The PDK used here is ASAP7 with modified .lib files: the timing, capacitance and power values were changed, while the .lef, .gds and wire RC files are unchanged. All results below are for the modified .lib, and differ from what the original PDK gives.

$ cat config.mk
export PLATFORM = asap7
export DESIGN_NAME = multi_mode_counter
export DESIGN_NICKNAME = d
export VERILOG_FILES = /design/src/rtl/multi_mode_counter.sv
export SDC_FILE = /design/constraint.sdc
export NUM_CORES = 1
export LEC_CHECK = 0
export ABC_CLOCK_PERIOD_IN_PS = 230
export BC_NLDM_LIB_FILES = /design/modified/asap7sc7p5t_AO_RVT_FF_nldm_211120.lib /design/modified/asap7sc7p5t_INVBUF_RVT_FF_nldm_220122.lib /design/modified/asap7sc7p5t_OA_RVT_FF_nldm_211120.lib /design/modified/asap7sc7p5t_SIMPLE_RVT_FF_nldm_211120.lib /design/modified/asap7sc7p5t_SEQ_RVT_FF_nldm_220123.lib
export BUFFER_PORTS_ARGS = -buffer_cell BUFx2_ASAP7_75t_R
export CORE_MARGIN = 1
export CORE_UTILIZATION = 60
export CORNER = BC
export CTS_CLUSTER_SIZE = 40
export DETAILED_ROUTE_END_ITERATION = 8
export GPL_TIMING_DRIVEN = 0
export PLACE_DENSITY = 0.81
export RECOVER_POWER = 25
export SLEW_MARGIN = 30
export SYNTH_ARGS = -nofsm -noshare
export SYNTH_HDL_FRONTEND = slang
export SYNTH_SLANG_ARGS = --single-unit
$ cat constraint.sdc
# times in ps, capacitances in fF
create_clock -name clk -period 230 [get_ports clk]
set_clock_uncertainty 15 [all_clocks]
set_input_delay 11.5 -clock clk [delete_from_list [all_inputs] [get_ports clk]]
set_output_delay 11.5 -clock clk [all_outputs]
set_load 1 [all_outputs]
$ cat src/rtl/multi_mode_counter.sv
// Prescaled multi-mode counter: hold / up / down / odd-step on each prescaler tick,
// with synchronous load, registered tick and wrap pulses, and async active-low clear.
module multi_mode_counter #(
  parameter int unsigned WIDTH = 4,
  parameter int unsigned DIV   = 50_000_000
) (
  input  logic             clk,
  input  logic             Clear,
  input  logic             en,
  input  logic [1:0]       sel,
  input  logic             load,
  input  logic [WIDTH-1:0] D,
  output logic [WIDTH-1:0] Q,
  output logic             tick,
  output logic             wrap
);

  // A 1-bit prescaler still exists for DIV=1; it simply never leaves 0.
  localparam int unsigned PreW = (DIV > 1) ? $clog2(DIV) : 1;
  localparam logic [PreW-1:0]  PreMax = PreW'(DIV - 1);
  localparam logic [PreW-1:0]  PreOne = PreW'(1);
  localparam logic [WIDTH-1:0] QMax   = '1;
  localparam logic [WIDTH-1:0] QOne   = WIDTH'(1);
  localparam logic [WIDTH-1:0] QTwo   = WIDTH'(2);

  typedef enum logic [1:0] {
    ModeHold = 2'b00,
    ModeUp   = 2'b01,
    ModeDown = 2'b10,
    ModeOdd  = 2'b11
  } mode_e;

  logic [PreW-1:0]  pre_q, pre_d;
  logic [WIDTH-1:0] q_q, q_d;
  logic             tick_q, tick_d;
  logic             wrap_q, wrap_d;

  logic             tick_cycle;
  logic [WIDTH-1:0] step_val;
  logic             step_wrap;
  mode_e            mode;

  assign mode       = mode_e'(sel);
  assign tick_cycle = en && (pre_q == PreMax);

  // Candidate count step for the current mode; only committed on a tick cycle.
  always_comb begin
    step_val  = q_q;
    step_wrap = 1'b0;
    unique case (mode)
      ModeHold: begin
        step_val  = q_q;
        step_wrap = 1'b0;
      end
      ModeUp: begin
        step_val  = q_q + QOne;
        step_wrap = (q_q == QMax);
      end
      ModeDown: begin
        step_val  = q_q - QOne;
        step_wrap = (q_q == '0);
      end
      ModeOdd: begin
        if (!q_q[0]) begin
          step_val = q_q + QOne;
        end else if (q_q == QMax) begin
          step_val  = QOne;
          step_wrap = 1'b1;
        end else begin
          step_val = q_q + QTwo;
        end
      end
      default: begin
        step_val  = q_q;
        step_wrap = 1'b0;
      end
    endcase
  end

  // Load has priority over any tick-driven step and restarts the prescaler.
  always_comb begin
    pre_d  = pre_q;
    q_d    = q_q;
    tick_d = 1'b0;
    wrap_d = 1'b0;
    if (load) begin
      pre_d = '0;
      q_d   = D;
    end else begin
      if (en) begin
        pre_d = tick_cycle ? '0 : pre_q + PreOne;
      end
      if (tick_cycle) begin
        q_d    = step_val;
        tick_d = 1'b1;
        wrap_d = step_wrap;
      end
    end
  end

  always_ff @(posedge clk or negedge Clear) begin
    if (!Clear) begin
      pre_q  <= '0;
      q_q    <= '0;
      tick_q <= 1'b0;
      wrap_q <= 1'b0;
    end else begin
      pre_q  <= pre_d;
      q_q    <= q_d;
      tick_q <= tick_d;
      wrap_q <= wrap_d;
    end
  end

  assign Q    = q_q;
  assign tick = tick_q;
  assign wrap = wrap_q;

endmodule

$ cat asap7_excerpts/config.mk
# Some lines of asap7/config.mk
# The design's config.mk overrides what is set with ?=.
export DONT_USE_CELLS          = *x1p*_ASAP7* *xp*_ASAP7*
export DONT_USE_CELLS          += SDF* ICG*
export PLACE_DENSITY ?= 0.60
export MIN_ROUTING_LAYER       ?= M2
export MIN_CLK_ROUTING_LAYER   ?= M4
export MAX_ROUTING_LAYER       ?= M7
$ cat asap7_excerpts/tech.lef
# Some lines of asap7/lef/asap7_tech_1x_201209.lef
LAYER M1
  TYPE ROUTING ;
  DIRECTION VERTICAL ;
  PITCH 0.036 ;
  WIDTH 0.018 ;
END M1
LAYER M2
  TYPE ROUTING ;
  DIRECTION HORIZONTAL ;
  WIDTH 0.018 ;
  PITCH 0.045 0.036 ;
END M2
LAYER M3
  TYPE ROUTING ;
  DIRECTION VERTICAL ;
  PITCH 0.036 ;
  WIDTH 0.018 ;
END M3
LAYER M4
  TYPE ROUTING ;
  DIRECTION HORIZONTAL ;
  PITCH 0.048 ;
  WIDTH 0.024 ;
END M4
LAYER M5
  TYPE ROUTING ;
  DIRECTION VERTICAL ;
  PITCH 0.048 ;
  WIDTH 0.024 ;
END M5
LAYER M6
  TYPE ROUTING ;
  DIRECTION HORIZONTAL ;
  PITCH 0.064 ;
  WIDTH 0.032 ;
END M6
LAYER M7
  TYPE ROUTING ;
  DIRECTION VERTICAL ;
  PITCH 0.064 ;
  WIDTH 0.032 ;
  TYPE ROUTING ;
  DIRECTION VERTICAL ;
END M7
# Some lines of asap7/lef/asap7sc7p5t_28_R_1x_220121a.lef
SITE asap7sc7p5t
  CLASS CORE ;
  SIZE 0.054 BY 0.270 ;
END asap7sc7p5t
$ cat asap7_excerpts/setRC.tcl
# Some lines of asap7/setRC.tcl
# kohm/um and fF/um, for estimates until the routed wires are extracted.
set_layer_rc -layer M2 -resistance 4.62311E-02 -capacitance 1.84542E-01
set_layer_rc -layer M3 -resistance 3.63251E-02 -capacitance 1.53955E-01
set_layer_rc -layer M4 -resistance 2.03083E-02 -capacitance 1.89434E-01
set_layer_rc -layer M5 -resistance 1.93005E-02 -capacitance 1.71593E-01
set_layer_rc -layer M6 -resistance 1.18619E-02 -capacitance 1.76146E-01
set_layer_rc -layer M7 -resistance 1.25311E-02 -capacitance 1.47030E-01
set_wire_rc -signal -resistance 3.23151E-02 -capacitance 1.73323E-01
set_wire_rc -clock -resistance 5.13971E-02 -capacitance 1.44549E-01
$ cat asap7_excerpts/modified/cells.lib
/* Modified .lib (not the original ASAP7 values) */
/* An excerpt, not the whole library; the values are the modified ones that the flow read. It holds,
   for a selection of cell families, the type with the most total area after synthesis (run 1). Some
   cells of the worst setup path after layout (run 1) are included. Delay tables are given for some
   arcs of that path, cut to the rows and columns near its slews and loads. Of an arc's conditions,
   only those that set its delay on the path are kept. Further tables are examples, with their first
   few index points only. All files have the units and conditions of the first. Everything else is
   left out. */
/* /design/modified/asap7sc7p5t_AO_RVT_FF_nldm_211120.lib (modified) */
library (asap7sc7p5t_AO_RVT_FF_nldm_211120) {
  delay_model : table_lookup;
  capacitive_load_unit (1,ff);
  leakage_power_unit : "1pW";
  time_unit : "1ps";
  voltage_unit : "1V";
  nom_voltage : 0.77;
  lu_table_template (delay_template_7x7_x1) {
    variable_1 : input_net_transition;
    variable_2 : total_output_net_capacitance;
  }
  cell (AO21x1_ASAP7_75t_R) {
    area : 0.08748;
    leakage_power () {
      value : 72.1733;
    }
    pin (Y) {
      direction : output;
      function : "(A1 * A2) + (B)";
      timing () {
        related_pin : "A1";
        timing_sense : positive_unate;
        timing_type : combinational;
        cell_rise (delay_template_7x7_x1) {
          index_1 ("5, 10, 20");
          index_2 ("0.72, 1.44, 2.88");
          values ( \
            "10.3366, 12.2435, 15.659", \
            "11.0726, 12.9826, 16.3936", \
            "12.2912, 14.2362, 17.6834" \
          );
        }
      }
    }
    pin (A1) {
      direction : input;
      capacitance : 0.663409;
      rise_capacitance : 0.663409;
      fall_capacitance : 0.654409;
    }
    pin (A2) {
      direction : input;
      capacitance : 0.678565;
      rise_capacitance : 0.678565;
      fall_capacitance : 0.678381;
    }
    pin (B) {
      direction : input;
      capacitance : 0.678875;
      rise_capacitance : 0.670695;
      fall_capacitance : 0.678875;
    }
  }
}
/* /design/modified/asap7sc7p5t_INVBUF_RVT_FF_nldm_220122.lib (modified) */
library (asap7sc7p5t_INVBUF_RVT_FF_nldm_211120) {
  lu_table_template (delay_template_7x7_x1) {
    variable_1 : input_net_transition;
    variable_2 : total_output_net_capacitance;
  }
  cell (BUFx2_ASAP7_75t_R) {
    area : 0.0729;
    leakage_power () {
      value : 85.239;
    }
    pin (Y) {
      direction : output;
      function : "A";
      timing () {
        related_pin : "A";
        timing_sense : positive_unate;
        timing_type : combinational;
        cell_rise (delay_template_7x7_x1) {
          index_1 ("5, 10");
          index_2 ("1.44, 2.88");
          values ( \
            "9.36809, 11.0564", \
            "10.4938, 12.1778" \
          );
        }
      }
    }
    pin (A) {
      direction : input;
      capacitance : 0.611665;
      rise_capacitance : 0.611665;
      fall_capacitance : 0.611308;
    }
  }
  cell (INVx1_ASAP7_75t_R) {
    area : 0.04374;
    leakage_power () {
      value : 40.1179;
    }
    pin (Y) {
      direction : output;
      function : "!A";
      timing () {
        related_pin : "A";
        timing_sense : negative_unate;
        timing_type : combinational;
        cell_rise (delay_template_7x7_x1) {
          index_1 ("5, 10, 20");
          index_2 ("0.72, 1.44, 2.88");
          values ( \
            "4.58177, 6.32393, 9.73535", \
            "5.88563, 7.80744, 11.2035", \
            "7.73084, 10.2836, 14.3061" \
          );
        }
      }
    }
    pin (A) {
      direction : input;
      capacitance : 0.512787;
      rise_capacitance : 0.512759;
      fall_capacitance : 0.512787;
    }
  }
}
/* /design/modified/asap7sc7p5t_OA_RVT_FF_nldm_211120.lib (modified) */
library (asap7sc7p5t_OA_RVT_FF_nldm_211120) {
  lu_table_template (delay_template_7x7_x1) {
    variable_1 : input_net_transition;
    variable_2 : total_output_net_capacitance;
  }
  cell (OA221x2_ASAP7_75t_R) {
    area : 0.23328;
    leakage_power () {
      value : 228.626;
    }
    pin (Y) {
      direction : output;
      function : "(A1 * B1 * C) + (A1 * B2 * C) + (A2 * B1 * C) + (A2 * B2 * C)";
      timing () {
        related_pin : "C";
        timing_sense : positive_unate;
        timing_type : combinational;
        when : "(A1 * !A2 * B1 * !B2)";
        cell_fall (delay_template_7x7_x1) {
          index_1 ("5, 10, 20");
          index_2 ("1.44, 2.88, 5.76");
          values ( \
            "18.1258, 20.8109, 25.1813", \
            "19.629, 22.3108, 26.6783", \
            "23.0485, 25.7196, 30.0888" \
          );
        }
      }
    }
    pin (A1) {
      direction : input;
      capacitance : 0.827144;
      rise_capacitance : 0.827144;
      fall_capacitance : 0.820306;
    }
    pin (A2) {
      direction : input;
      capacitance : 0.881509;
      rise_capacitance : 0.881509;
      fall_capacitance : 0.867525;
    }
    pin (B1) {
      direction : input;
      capacitance : 0.810744;
      rise_capacitance : 0.810744;
      fall_capacitance : 0.804747;
    }
    pin (B2) {
      direction : input;
      capacitance : 0.867723;
      rise_capacitance : 0.867723;
      fall_capacitance : 0.854979;
    }
    pin (C) {
      direction : input;
      capacitance : 0.847615;
      rise_capacitance : 0.846222;
      fall_capacitance : 0.847615;
    }
  }
}
/* /design/modified/asap7sc7p5t_SIMPLE_RVT_FF_nldm_211120.lib (modified) */
library (asap7sc7p5t_SIMPLE_RVT_FF_nldm_250407) {
  lu_table_template (delay_template_7x7) {
    variable_1 : input_net_transition;
    variable_2 : total_output_net_capacitance;
  }
  power_lut_template (power_template_7x7) {
    variable_1 : input_transition_time;
    variable_2 : total_output_net_capacitance;
  }
  cell (AND3x1_ASAP7_75t_R) {
    area : 0.08748;
    cell_leakage_power : 72.2202;
    leakage_power () {
      value : 72.2202;
    }
    pin (Y) {
      direction : output;
      function : "(A * B * C)";
      timing () {
        related_pin : "A";
        timing_sense : positive_unate;
        timing_type : combinational;
        cell_rise (delay_template_7x7) {
          index_1 ("5, 10, 20");
          index_2 ("0.72, 1.44, 2.88");
          values ( \
            "18.1189, 21.0637, 26.092", \
            "19.5634, 22.4917, 27.5123", \
            "22.4267, 25.3704, 30.4068" \
          );
        }
      }
    }
    pin (A) {
      direction : input;
      capacitance : 0.614123;
      rise_capacitance : 0.613277;
      fall_capacitance : 0.614123;
    }
    pin (B) {
      direction : input;
      capacitance : 0.5757;
      rise_capacitance : 0.5757;
      fall_capacitance : 0.565199;
    }
    pin (C) {
      direction : input;
      capacitance : 0.606692;
      rise_capacitance : 0.606692;
      fall_capacitance : 0.595469;
    }
  }
  cell (NAND2x1_ASAP7_75t_R) {
    area : 0.08748;
    cell_leakage_power : 102.232;
    leakage_power () {
      value : 102.232;
    }
    pin (Y) {
      direction : output;
      function : "(!A) + (!B)";
      timing () {
        related_pin : "A";
        timing_sense : negative_unate;
        timing_type : combinational;
        cell_rise (delay_template_7x7) {
          index_1 ("5, 10, 20");
          index_2 ("0.72, 1.44, 2.88");
          values ( \
            "6.51415, 8.19605, 11.4654", \
            "7.89094, 9.58289, 12.8745", \
            "10.3272, 12.3404, 15.7618" \
          );
        }
      }
    }
    pin (A) {
      direction : input;
      capacitance : 1.07898;
      rise_capacitance : 1.07898;
      fall_capacitance : 1.04531;
    }
    pin (B) {
      direction : input;
      capacitance : 1.08055;
      rise_capacitance : 1.07894;
      fall_capacitance : 1.08055;
    }
  }
  cell (NOR2x1_ASAP7_75t_R) {
    area : 0.08748;
    cell_leakage_power : 36.6983;
    leakage_power () {
      value : 36.6983;
    }
    pin (Y) {
      direction : output;
      function : "(!A * !B)";
      timing () {
        related_pin : "A";
        timing_sense : negative_unate;
        timing_type : combinational;
        cell_rise (delay_template_7x7) {
          index_1 ("5, 10, 20");
          index_2 ("0.72, 1.44, 2.88");
          values ( \
            "4.94239, 6.31843, 9.00979", \
            "5.83015, 7.25011, 9.95494", \
            "6.97387, 8.66686, 11.6724" \
          );
        }
      }
    }
    pin (A) {
      direction : input;
      capacitance : 1.12212;
      rise_capacitance : 1.08433;
      fall_capacitance : 1.12212;
    }
    pin (B) {
      direction : input;
      capacitance : 1.13732;
      rise_capacitance : 1.13732;
      fall_capacitance : 1.1353;
    }
  }
  cell (OR4x1_ASAP7_75t_R) {
    area : 0.10206;
    cell_leakage_power : 69.6559;
    leakage_power () {
      value : 69.6559;
    }
    pin (Y) {
      direction : output;
      function : "(A) + (B) + (C) + (D)";
      timing () {
        related_pin : "A";
        timing_sense : positive_unate;
        timing_type : combinational;
        cell_fall (delay_template_7x7) {
          index_1 ("20, 40");
          index_2 ("2.88, 5.76, 11.52");
          values ( \
            "28.0606, 34.7975, 46.8012", \
            "32.364, 39.1769, 51.1995" \
          );
        }
      }
      internal_power () {
        related_pin : "D";
        rise_power (power_template_7x7) {
          index_1 ("5, 10, 20");
          index_2 ("0.72, 1.44");
          values ( \
            "0.178004, 0.1838", \
            "0.176462, 0.182354", \
            "0.174493, 0.178619" \
          );
        }
      }
    }
    pin (A) {
      direction : input;
      capacitance : 0.558391;
      rise_capacitance : 0.558391;
      fall_capacitance : 0.557073;
    }
    pin (B) {
      direction : input;
      capacitance : 0.521598;
      rise_capacitance : 0.511822;
      fall_capacitance : 0.521598;
    }
    pin (C) {
      direction : input;
      capacitance : 0.520484;
      rise_capacitance : 0.509716;
      fall_capacitance : 0.520484;
    }
    pin (D) {
      direction : input;
      capacitance : 0.535877;
      rise_capacitance : 0.52417;
      fall_capacitance : 0.535877;
    }
  }
  cell (OR5x1_ASAP7_75t_R) {
    area : 0.11664;
    pin (Y) {
      direction : output;
      function : "(A) + (B) + (C) + (D) + (E)";
      timing () {
        related_pin : "C";
        timing_sense : positive_unate;
        timing_type : combinational;
        cell_fall (delay_template_7x7) {
          index_1 ("20, 40");
          index_2 ("0.72, 1.44");
          values ( \
            "27.603, 30.3022", \
            "30.3794, 33.1248" \
          );
        }
      }
      timing () {
        related_pin : "D";
        timing_sense : positive_unate;
        timing_type : combinational;
        cell_fall (delay_template_7x7) {
          index_1 ("10, 20, 40");
          index_2 ("2.88, 5.76, 11.52");
          values ( \
            "34.2288, 41.4569, 53.967", \
            "35.6316, 42.861, 55.3775", \
            "38.0518, 45.2878, 57.8207" \
          );
        }
      }
    }
    pin (A) {
      direction : input;
      capacitance : 0.482239;
      rise_capacitance : 0.482239;
      fall_capacitance : 0.480621;
    }
    pin (B) {
      direction : input;
      capacitance : 0.444106;
      rise_capacitance : 0.434421;
      fall_capacitance : 0.444106;
    }
    pin (C) {
      direction : input;
      capacitance : 0.442403;
      rise_capacitance : 0.432248;
      fall_capacitance : 0.442403;
    }
    pin (D) {
      direction : input;
      capacitance : 0.442748;
      rise_capacitance : 0.431804;
      fall_capacitance : 0.442748;
    }
    pin (E) {
      direction : input;
      capacitance : 0.477402;
      rise_capacitance : 0.465761;
      fall_capacitance : 0.477402;
    }
  }
  cell (TIEHIx1_ASAP7_75t_R) {
    area : 0.04374;
    cell_leakage_power : 0.735119;
    leakage_power () {
      value : 0.735119;
    }
    pin (H) {
      direction : output;
      function : "1";
    }
  }
  cell (XNOR2x2_ASAP7_75t_R) {
    area : 0.16038;
    cell_leakage_power : 166.714;
    leakage_power () {
      value : 166.714;
    }
    pin (Y) {
      direction : output;
      function : "(A * B) + (!A * !B)";
      timing () {
        related_pin : "A";
        timing_sense : non_unate;
        timing_type : combinational;
        cell_rise (delay_template_7x7) {
          index_1 ("5, 10, 20");
          index_2 ("1.44, 2.88, 5.76");
          values ( \
            "14.5147, 16.1019, 18.9514", \
            "15.3235, 16.9144, 19.7611", \
            "16.739, 18.328, 21.182" \
          );
        }
      }
      internal_power () {
        related_pin : "B";
        rise_power (power_template_7x7) {
          index_1 ("5, 10, 20");
          index_2 ("1.44, 2.88");
          values ( \
            "0.832819, 0.845962", \
            "0.824863, 0.83722", \
            "0.82004, 0.832644" \
          );
        }
      }
    }
    pin (A) {
      direction : input;
      capacitance : 1.09306;
      rise_capacitance : 1.08659;
      fall_capacitance : 1.09306;
    }
    pin (B) {
      direction : input;
      capacitance : 1.02448;
      rise_capacitance : 1.02448;
      fall_capacitance : 0.927399;
    }
  }
}
/* /design/modified/asap7sc7p5t_SEQ_RVT_FF_nldm_220123.lib (modified) */
library (asap7sc7p5t_SEQ_RVT_FF_nldm_220123) {
  lu_table_template (delay_template_7x7) {
    variable_1 : input_net_transition;
    variable_2 : total_output_net_capacitance;
  }
  power_lut_template (passive_power_template_7x1) {
    variable_1 : input_transition_time;
  }
  cell (DFFASRHQNx1_ASAP7_75t_R) {
    area : 0.37908;
    leakage_power () {
      value : 200.205;
    }
    pin (QN) {
      direction : output;
      function : "IQN";
      timing () {
        related_pin : "CLK";
        timing_sense : non_unate;
        timing_type : rising_edge;
        cell_fall (delay_template_7x7) {
          index_1 ("10, 20");
          index_2 ("2.88, 5.76");
          values ( \
            "48.2945, 57.9249", \
            "51.0991, 60.73" \
          );
        }
      }
    }
    pin (CLK) {
      direction : input;
      capacitance : 0.488057;
      rise_capacitance : 0.488057;
      fall_capacitance : 0.487869;
      internal_power () {
        when : "(!D * !RESETN * !SETN * !QN)";
        rise_power (passive_power_template_7x1) {
          index_1 ("5, 10, 20");
          values ( \
            "0.190665, 0.187906, 0.185234" \
          );
        }
      }
    }
    pin (D) {
      direction : input;
      capacitance : 0.604726;
      rise_capacitance : 0.604726;
      fall_capacitance : 0.601896;
    }
    pin (RESETN) {
      direction : input;
      capacitance : 0.778822;
      rise_capacitance : 0.778822;
      fall_capacitance : 0.776294;
    }
    pin (SETN) {
      direction : input;
      capacitance : 1.12953;
      rise_capacitance : 1.12725;
      fall_capacitance : 1.12953;
    }
    ff (IQN,IQNN) {
      clear : "!SETN";
      clocked_on : "CLK";
      next_state : "!D";
      preset : "!RESETN";
    }
  }
}
The following results are with the modified .lib, not the original.
The excerpt's cells in the synthesized netlist (run 1)
Instances and area: DFFASRHQNx1 (number 32, area of all instances 12.131 um^2); OR4x1 (number 20, area of all instances 2.041 um^2); XNOR2x2 (number 11, area of all instances 1.764 um^2); NAND2x1 (number 15, area of all instances 1.312 um^2); OR5x1 (number 10, area of all instances 1.166 um^2); AND3x1 (number 13, area of all instances 1.137 um^2); INVx1 (number 23, area of all instances 1.006 um^2); NOR2x1 (number 9, area of all instances 0.787 um^2); OA221x2 (number 3, area of all instances 0.700 um^2); BUFx2 (number 6, area of all instances 0.437 um^2); AO21x1 (number 3, area of all instances 0.262 um^2); TIEHIx1 (number 1, area of all instances 0.044 um^2); other types (14) (number 61, area of all instances 6.284 um^2); total (number 207, area of all instances 29.073 um^2).

Cell delays on the worst setup path of the routed design (run 1)
Extracted parasitics: loads include the wires, and delays are computed at the effective capacitance, not at the whole load.

Kind: register -> register. Clock arrival at the launching flip-flop: 26.6 ps.

Arcs: DFFASRHQNx1 (pins CLK to QN, edge in and out rise to fall, input wire delay 0.0 ps, slew at the input 15.3 ps, fanout 5, load 3.76 fF, cell delay 52.4 ps, arrival at the output 79.0 ps); OR4x1 (pins A to Y, edge in and out fall to fall, input wire delay 0.6 ps, slew at the input 32.6 ps, fanout 6, load 4.74 fF, cell delay 34.8 ps, arrival at the output 114.3 ps); OR4x1 (pins D to Y, edge in and out fall to fall, input wire delay 0.4 ps, slew at the input 27.2 ps, fanout 4, load 2.97 fF, cell delay 30.8 ps, arrival at the output 145.4 ps); OR5x1 (pins D to Y, edge in and out fall to fall, input wire delay 0.7 ps, slew at the input 19.1 ps, fanout 5, load 4.29 fF, cell delay 38.7 ps, arrival at the output 184.8 ps); OR5x1 (pins C to Y, edge in and out fall to fall, input wire delay 0.8 ps, slew at the input 27.0 ps, fanout 1, load 1.00 fF, cell delay 29.6 ps, arrival at the output 215.2 ps); OA221x2 (pins C to Y, edge in and out fall to fall, input wire delay 0.1 ps, slew at the input 11.0 ps, fanout 1, load 0.68 fF, cell delay 18.5 ps, arrival at the output 233.8 ps).

Data arrival time: 233.8 ps. Required time: 238.3 ps. Path slack: 4.5 ps.

The following results are with the modified .lib, not the original.
==> flow_metrics.py, run 1 <==
metrics = {
    "clock_tree": {
        "clk_latency_ps": 27,
        "cts_root_buffer": "BUFx2",
        "clk_path_buf_depth": 2,
        "htree_levels": 2,
        "clkSinkCount": 32,
        "cts_made_buffers": 5,
        "cts.clk_slew.worst_paths_ps": 15,
        "cts_tree": "done",
        "cts_setup_buffers": 0,
    },
    "global_route": {
        "m2_usage_pct": 19.06,
        "grt_pass1_wl_um": 887,
        "gr-max-usage-layer": "M2",
        "m3_usage_pct": 19.05,
        "m4_usage_pct": 2.204,
        "grt.total_usage_pct": 8.922,
        "grt_pass1_vias": 1985,
        "gr-total-overflow": 0,
        "grt_max_degree": 33,
    },
    "power": {
        "irDropWorstVdd_mv": 1.545,
        "power_mw": 0.2134,
        "powerDensity_mw_per_mm2": 6176,
        "leakage_nw": 17.41,
    },
    "timing": {
        "setup_ws_ps": 4.459,
        "hold_slack_ps": -1.166,
        "hold_viol_final": 1,
        "fmax_ghz": 4.434,
        "setup_viol": 0,
        "min_period_ps": 225.5,
        "worst_slew_margin_rel_pct": 77.32,
        "rsz0062_at_grt": "false",
        "worst_pin_slew_ps": 72.59,
        "period_share_pct": 98.06,
        "fin_tns_setup_ps": 0,
        "final_max_slew_viol_count": 0,
    },
    "placement": {
        "place_ws_ps": 9.114,
        "gp_congestion": 0.5188,
        "dp_hpwl_um": 387,
        "portBuffers": 14,
        "numPlacedInstances": 302,
        "dpl-instance-area_um2": 32.91,
    },
    "floorplan": {
        "die_height_um": 8.960,
        "row_count": 25,
        "io-pin-count": 16,
        "dieWidth_um": 8.960,
        "coreArea_um2": 46.66,
        "initial_core_util_pct": 62.31,
        "dieArea_um2": 80.28,
    },
    "synthesis": {
        "avgSynthCellArea_um2": 0.1404,
        "synth_top_area_share_pct": 41.73,
        "ys_seq_area_share_pct": 41.73,
        "ys_seq_elements": 32,
        "ys_warn_count": 1,
        "netlist_top_cells_area": "DFFASRHQNx1 42%, OR4x1 7.0%, XNOR2x2 6.1%, NAND2x1 4.5%, OR5x1 4.0%",
        "post-synth-top-area-cell": "DFFASRHQNx1",
        "syn_inst": 207,
        "ys_types": 26,
        "syn_area_um2": 29.07,
    },
    "setup_path": {
        "critPathBufInv": 0,
        "path_cells": "OR4x1 > OR4x1 > OR5x1 > OR5x1 > OA221x2",
        "path_max_fanout": 6,
        "path_class": "reg2reg",
        "r2r_slack_ps": 4,
        "cp_data_arrival_time_ps": 234,
        "crit_required_ps": 238,
        "slowest_delay_ps": 52,
        "worstSetupEndpointType": "flip-flop",
        "crit_family": "simple AND/OR/NAND/NOR gates",
        "start_kind": "flip-flop",
        "critPathSlowestCell": "DFFASRHQNx1",
    },
    "detailed_routing": {
        "avgRoutedWirePerCell_um": 1.665,
        "vias": 2198,
        "via_per_inst": 6.763,
        "drc": 0,
        "firstDrtPassIters": 4,
        "first_iter_violations": 32,
        "routed_wl_um": 541,
        "antenna_left": 0,
    },
    "status": {
        "violations": "hold timing",
        "status": "finished with violations",
    },
    "final_layout": {
        "antennaDiodeCount": 0,
        "fill_cells": 256,
        "utilization_pct": 74.06,
        "finalNonFillerCells": 325,
        "area_growth_pct": 18.85,
        "nets": 285,
        "postLayoutCellArea_um2": 34.55,
        "drive_gt1_share_pct": 32.00,
    },
    "hold_path": {
        "min_path_type": "in2async",
    },
    "job": {
        "max-cap-violations": 0,
    },
}
==> timing repair <==
item,in CTS,in global routing
endpoints found under the hold margin,41,1
resized for setup,0,0
hold buffers,15,1
==> registers in the layout, indices dropped and copies added (netlist names) <==
register and cells:
tick 1, Q 4, pre_q 26, wrap 1
==> worst min-delay path, stage by stage <==
cell and delay (ps):
BUFx2 7, BUFx2 8, BUFx2 8, BUFx2 31
==> worst paths after layout <==
check,start,to,cells past startpoint
max,pre_q[0],Q[2],5
min,Clear,pre_q[19],4
max reg2reg,pre_q[0],Q[2],5
min reg2reg,pre_q[6],pre_q[6],2
max in group asynchronous,Clear,Q[3],4
min in group clk,load,pre_q[1],5
==> cell usage in the layout (no fill, tap or decap), types with 9 or more instances in the layout <==
cell type and n:
XNOR2x2 11, NAND2x1 15, AND2x2 12, OR4x1 20
BUFx2 41, DFFASRHQNx1 32, NOR2x1 9, OR5x1 10
TIEHIx1 32, OR3x1 13, INVx1 24, OR2x2 9
AND3x1 13
==> final cells by class <==
cell class                      instances  area [um^2]  area share [%]
Tie cell                               32        1.400           4.051
Inverter                               23        1.006           2.911
Sequential cell                        32        12.13           35.11
Multi-Input combinational cell        144        15.37           44.47
Timing Repair Buffer                   30        2.187           6.329
Tap cell                               50        1.458           4.219
Clock inverter                          2       0.1166          0.3376
Buffer                                  7       0.5249           1.519
Clock buffer                            5       0.3645           1.055
==> cells in the mapped netlist <==
cell type and number:
OR4x1 20, NOR3x1 2, INVx1 23, AND2x2 12, AOI21x1 2, AO21x1 3
AND4x1 2, OR3x1 13, DFFASRHQNx1 32, NOR2x1 9, OAI22x1 1, AND3x1 13
AND5x1 4, BUFx3 1, BUFx2 6, TIEHIx1 1, XOR2x2 3, OA21x2 4
OR2x2 9, AO221x1 1, XNOR2x2 11, OR5x1 10, OAI21x1 4, OA221x2 3
OA211x2 3, NAND2x1 15
==> routing by layer <==
layer	up-vias	wire length, um
M3	143	279
M6	0	0
M7	-	0
M5	0	18
M2	1193	198
M4	23	45
M1	839	-
==> report_power, final <==
part	internal, mW	switching [mW]	total (mW)	leakage [nW]
registers	0.0723	0.00552	0.0778	3.45
clock network	0.0191	0.0684	0.0875	0.293
logic	0.0180	0.0301	0.0482	13.7
==> cell families after synthesis <==
kind of cell | count (synthesis) | share of synthesized area, %
xor gates and xnor gates | 14 | 7.723
other | 1 | 0.1505
buffers and inverters | 30 | 5.266
and+or+nand+nor | 109 | 35.81
DFF | 32 | 41.73
AOI/OAI and AO/OA | 21 | 9.328
Power figures use the tool's default switching activity.
==> inputs of run 2 (changes only) <==
Settings changed: CORE_MARGIN 1 to 2, SETUP_SLACK_MARGIN set to 20.0.
The following results are with the modified .lib, not the original.
==> flow_metrics.py, run 2 (synthesis results as in run 1) <==
metrics = {
    "job": {
        "max-cap-violations": 0,
    },
    "global_route": {
        "gr-total-overflow": 0,
        "grt_pass1_wl_um": 968,
        "grt_pass1_vias": 2072,
        "grt.total_usage_pct": 6.052,
        "grt_max_degree": 33,
    },
    "timing": {
        "hold_viol_final": 0,
        "fmax_ghz": 4.806,
        "final_max_slew_viol_count": 0,
        "fin_tns_setup_ps": 0,
        "min_period_ps": 208.1,
        "period_share_pct": 90.47,
        "worst_slew_margin_rel_pct": 76.96,
        "worst_pin_slew_ps": 73.73,
        "setup_viol": 0,
        "rsz0062_at_grt": "true",
        "hold_slack_ps": 2.464,
    },
    "final_layout": {
        "area_growth_pct": 24.87,
        "finalNonFillerCells": 345,
        "nets": 305,
        "final_cell_mix": "41 x BUFx2, 32 x DFFASRHQNx1, 32 x TIEHIx1",
        "final_common_cell": "BUFx2",
        "antennaDiodeCount": 0,
        "drive_gt1_share_pct": 36.95,
        "postLayoutCellArea_um2": 36.30,
        "seq_area_um2": 12.13,
        "fill_cells": 235,
        "largest-register": "pre_q",
        "utilization_pct": 78.43,
        "multi_input_area_um2": 15.37,
        "largest_reg_flops": 26,
    },
    "power": {
        "powerDensity_mw_per_mm2": 5924,
        "irDropWorstVdd_mv": 1.654,
        "leakage_nw": 20.31,
    },
    "placement": {
        "portBuffers": 14,
        "gp_congestion": 0.5405,
        "numPlacedInstances": 302,
        "dpl-instance-area_um2": 32.91,
        "dp_hpwl_um": 405.1,
    },
    "status": {
        "status": "completed",
    },
    "setup_path": {
        "r2r_slack_ps": 22,
        "path_class": "reg2reg",
        "r2r-start": "pre_q[3]",
        "reg2reg_depth": 5,
        "cp_data_arrival_time_ps": 207,
        "crit_required_ps": 228,
        "r2r-end": "pre_q[23]",
        "path_max_fanout": 5,
        "worstSetupEndpointType": "flip-flop",
        "start_kind": "flip-flop",
    },
    "hold_path": {
        "hold_path_end": "Q[0]",
        "hold_depth": 4,
        "min_path_type": "in2reg",
        "hold_path.startpoint": "D[0]",
    },
    "floorplan": {
        "io-pin-count": 16,
        "dieWidth_um": 10.96,
        "coreArea_um2": 46.29,
        "row_count": 25,
        "dieArea_um2": 120.1,
        "die_height_um": 10.96,
        "initial_core_util_pct": 62.80,
    },
    "clock_tree": {
        "cts_root_buffer": "BUFx2",
        "htree_levels": 2,
        "clk_latency_ps": 27,
        "cts.clk_slew.worst_paths_ps": 16,
        "clkSinkCount": 32,
        "clk_path_buf_depth": 2,
        "cts_tree": "done",
        "cts_made_buffers": 5,
    },
    "detailed_routing": {
        "wl_m2_um": 199,
        "wl_m4_um": 55,
        "drc": 0,
        "firstDrtPassIters": 4,
        "via_per_inst": 6.568,
        "vias": 2266,
        "avgRoutedWirePerCell_um": 1.728,
        "dr_wl_m3_um": 320,
        "antenna_left": 0,
        "routed_wl_um": 596,
        "first_iter_violations": 36,
    },
}
-- run 2: metrics by stage --
step	power (mW)	worst slack [ps]
finish	0.2151	21.92
global route	0.2268	18.75
CTS	0.2151	20.13
detailed placement	0.1235	7.024
global placement	0.1229	9.283
floorplan	0.1103	20.06
-- run 2: repair_timing --
item,CTS,global route
hold endpoints to repair,41,1
setup buffers,13,6
setup endpoints to repair,11,7
hold buffers,16,1
pin swaps,2,5
resized for setup,1,0
-- run 2: power breakdown --
group / internal [mW] / switching [mW]
clock network: 0.0187 / 0.0687
logic: 0.0191 / 0.0317
registers: 0.0723 / 0.00457
-- run 2: worst max path at each step --
stage	slack (ps)	start	cells after the start	to
5_1_grt	19	pre_q[0]	6	pre_q[23]
3_5_place_dp	7	pre_q[0]	6	Q[0]
3_3_place_gp	9	pre_q[0]	5	Q[2]
2_1_floorplan	20	pre_q[13]	7	Q[0]
6_report	22	pre_q[3]	5	pre_q[23]
4_1_cts	20	pre_q[4]	5	pre_q[23]
-- run 2: final cells by class --
cell class,instances,area share (%)
plain buffers,7,1.486
clock buffers,5,1.004
clock inverters,2,0.3213
inverters,23,2.771
multi-input cells,144,42.33
flip-flops and latches,32,33.41
well taps,50,4.016
tie cells,32,3.855
repair buffers,50,10.80
-- run 2: critical path, cell delays in order, from the launching register on --
cell         delay (ps)
DFFASRHQNx1          51
OR4x1                33
OR4x1                33
OR5x1                30
XOR2x2               17
AND2x2               15
-- run 2: routing by layer --
metal / track usage (%) / vias up / share of wire [%]
M7: 0 / - / 0
M6: 0 / 0 / 0
M5: 1.968 / 0 / 3.5
M4: 1.551 / 23 / 9.2
M3: 12.91 / 154 / 54
M2: 12.73 / 1210 / 33
M1: - / 879 / -
==> inputs of run 3 (changes only) <==
Settings changed: ABC_AREA set to 1, ABC_CLOCK_PERIOD_IN_PS 230 to 225.
Clock period 230 ps to 225 ps, I/O delays scaled along.
The following results are with the modified .lib, not the original.
==> flow_metrics.py, run 3 <==
metrics = {
    "power": {
        "power_mw": 0.2736,
        "leakage_nw": 24.10,
        "powerDensity_mw_per_mm2": 6167,
        "p_sw_mw": 0.1448,
        "irDropWorstVdd_mv": 2.048,
        "p_int_mw": 0.1288,
        "seqPwrFrac_pct": 33.7,
        "combPwrFrac_pct": 33.3,
        "pwr-share-clk_pct": 33.0,
        "netSwitchingFraction_pct": 52.93,
    },
    "clock_tree": {
        "clk_latency_ps": 27,
        "cts_made_buffers": 5,
        "clkSinkCount": 32,
        "clk_path_buf_depth": 2,
        "htree_levels": 2,
        "cts_tree": "done",
        "cts.clk_slew.worst_paths_ps": 17,
        "cts_root_buffer": "BUFx2",
    },
    "final_layout": {
        "area_growth_pct": 17.44,
        "postLayoutCellArea_um2": 44.37,
        "nets": 399,
        "finalNonFillerCells": 446,
        "antennaDiodeCount": 0,
        "largest_reg_flops": 26,
        "final_common_cell": "NOR2x1",
        "drive_gt1_share_pct": 24.62,
        "largest-register": "pre_q",
        "final_cell_mix": "81 x NOR2x1, 56 x NAND2x1, 50 x BUFx2",
        "utilization_pct": 74.95,
    },
    "setup_path": {
        "path_cells": "INVx1 > NOR2x1 > NAND3x1 > NOR2x1 > AOI21x1 > NAND2x2 > OAI21x1 > BUFx2",
        "crit_path_frequent_cell": "NOR2x1",
        "path_max_fanout": 6,
        "r2r_slack_ps": 30,
        "path_class": "reg2reg",
        "start_kind": "flip-flop",
        "cp_data_arrival_time_ps": 194,
        "critPathSlowestCell": "DFFASRHQNx1",
        "reg2reg_depth": 8,
        "slowest_delay_ps": 59,
        "critPathBufInv": 2,
        "r2r-start": "pre_q[16]",
        "worstSetupEndpointType": "flip-flop",
        "crit_family": "flip-flops",
        "crit_required_ps": 224,
        "r2r-end": "pre_q[22]",
    },
    "hold_path": {
        "hold_path_end": "pre_q[0]",
        "hold_depth": 4,
        "hold_path.startpoint": "en",
        "min_path_type": "in2reg",
    },
    "floorplan": {
        "coreArea_um2": 59.19,
        "dieArea_um2": 142.4,
        "row_count": 28,
        "die_height_um": 11.93,
        "io-pin-count": 16,
        "initial_core_util_pct": 63.82,
        "dieWidth_um": 11.93,
    },
    "global_route": {
        "gr-total-overflow": 0,
        "grt_pass1_vias": 2550,
        "grt_pass1_wl_um": 1143,
        "grt_max_degree": 33,
        "grt.total_usage_pct": 6.298,
    },
    "placement": {
        "place_ws_ps": 35.17,
        "dp_hpwl_um": 513,
        "numPlacedInstances": 409,
        "gp_congestion": 0.5877,
        "portBuffers": 13,
        "dpl-instance-area_um2": 41.71,
    },
    "detailed_routing": {
        "drc": 0,
        "via_per_inst": 5.908,
        "antenna_left": 0,
        "vias": 2635,
        "first_iter_violations": 35,
        "wl_m2_um": 244,
        "wl_m4_um": 57,
        "highest_layer": "M5",
        "avgRoutedWirePerCell_um": 1.529,
        "firstDrtPassIters": 4,
        "dr_wl_m3_um": 358,
        "routed_wl_um": 682,
    },
    "synthesis": {
        "synth_ff_type": "DFFASRHQNx1",
        "ys_types": 27,
        "synth-compound-area-share_pct": 10.81,
        "synthAdderAreaFrac_pct": 0,
        "synth_xor_area_share_pct": 4.245,
        "avgSynthCellArea_um2": 0.1223,
        "synth_common_cells": "81 x NOR2x1, 56 x NAND2x1, 38 x INVx1",
        "synth_top_area_share_pct": 32.11,
        "synthSimpleGateAreaFrac_pct": 45.77,
        "syn_area_um2": 37.78,
        "ys_seq_area_share_pct": 32.11,
        "synth_comb_area_leader": "simple AND/OR/NAND/NOR gates",
        "async_flop_share_pct": 100.0,
        "syn_inst": 309,
        "ys_warn_count": 1,
        "yosysMostFrequentCell": "NOR2x1",
        "post-synth-top-area-cell": "DFFASRHQNx1",
        "netlist_top_cells_area": "DFFASRHQNx1 32%, NOR2x1 19%, NAND2x1 13%, OAI21x1 5.6%, INVx1 4.4%",
        "ys_seq_elements": 32,
    },
    "timing": {
        "hold_slack_ps": 3.451,
        "rsz0062_at_grt": "false",
        "worst_pin_slew_ps": 82.38,
        "hold_viol_final": 0,
        "min_period_ps": 194.7,
        "worst_slew_margin_rel_pct": 74.26,
        "setup_ws_ps": 30.28,
        "fmax_ghz": 5.136,
        "fin_tns_setup_ps": 0,
        "final_max_slew_viol_count": 0,
        "setup_viol": 0,
        "period_share_pct": 86.54,
    },
    "status": {
        "status": "completed",
    },
    "job": {
        "max-cap-violations": 0,
    },
}
## run 3: cell types whose count changed in the layout (fill, tap and decap cells not counted), moves of 7 or more
cell / before / now
NOR2x1: 9 / 81
NAND2x1: 15 / 56
OR4x1: 20 / 2
INVx1: 23 / 40
BUFx3: 21 / 5
OAI21x1: 4 / 18
OR3x1: 13 / 0
BUFx2: 41 / 50
OR5x1: 10 / 1
XNOR2x2: 11 / 2
AOI21x1: 2 / 10
NOR3x1: 2 / 10
AND3x1: 13 / 6
## run 3: routing by layer
layer  track usage (%)  up-vias
M1                   -     1068
M2               13.56     1420
M3               13.30      130
M4               1.657       17
M5               1.908        0
M6                   0        0
M7                   0        -
## run 3: what timing repair did
item                                    in CTS  in global routing
setup buffers                                0                  2
hold endpoints to repair                    46                  0
resized for setup                            0                  0
endpoints found under the setup margin       0                  1
hold buffers                                27                  0
## run 3: worst max-delay path by stage
stage               slack, ps  depth (start not counted)        end       from
CTS                        29                          8  pre_q[22]  pre_q[18]
global placement           37                          8  pre_q[17]   pre_q[5]
global route               24                          9  pre_q[22]   pre_q[1]
finish                     30                          8  pre_q[22]  pre_q[16]
detailed placement         35                          8  pre_q[17]   pre_q[5]
floorplan                  48                          8  pre_q[17]   pre_q[5]
## run 3: cells by family (layout without fill, tap and decap cells)
family                 after synthesis  after routing
AO/OA/AOI/OAI                       35             35
XOR/XNOR                            10             10
AND/OR/NAND/NOR                    180            180
buffers and inverters               51            101
flip-flops                          32             32
other                                1             32
## run 3: cell type report
type,instances,area [um^2]
Multi-Input combinational cell,225,22.98
Fill cell,330,14.83
Sequential cell,32,12.13
Timing Repair Buffer,42,3.091
Inverter,43,1.997
Tap cell,56,1.633
Tie cell,32,1.400
Buffer,8,0.6269
Clock buffer,5,0.3645
Clock inverter,3,0.1458
## run 3: worst min-delay path, delay by kind of cell
family                 cells  cell delay [ps]
AOI/OAI and AO/OA          1               12
buffers and inverters      2               19
and+or+nand+nor            1               15
## run 3: power by group through the flow
stage / clock, mW / combinational (mW) / sequential (mW)
2_1_floorplan: 0 / 0.0677 / 0.0929
3_3_place_gp: 0 / 0.0816 / 0.0939
3_5_place_dp: 0 / 0.0826 / 0.0939
4_1_cts: 0.0916 / 0.0907 / 0.0922
5_1_grt: 0.0980 / 0.0967 / 0.0929
6_report: 0.0904 / 0.0911 / 0.0921
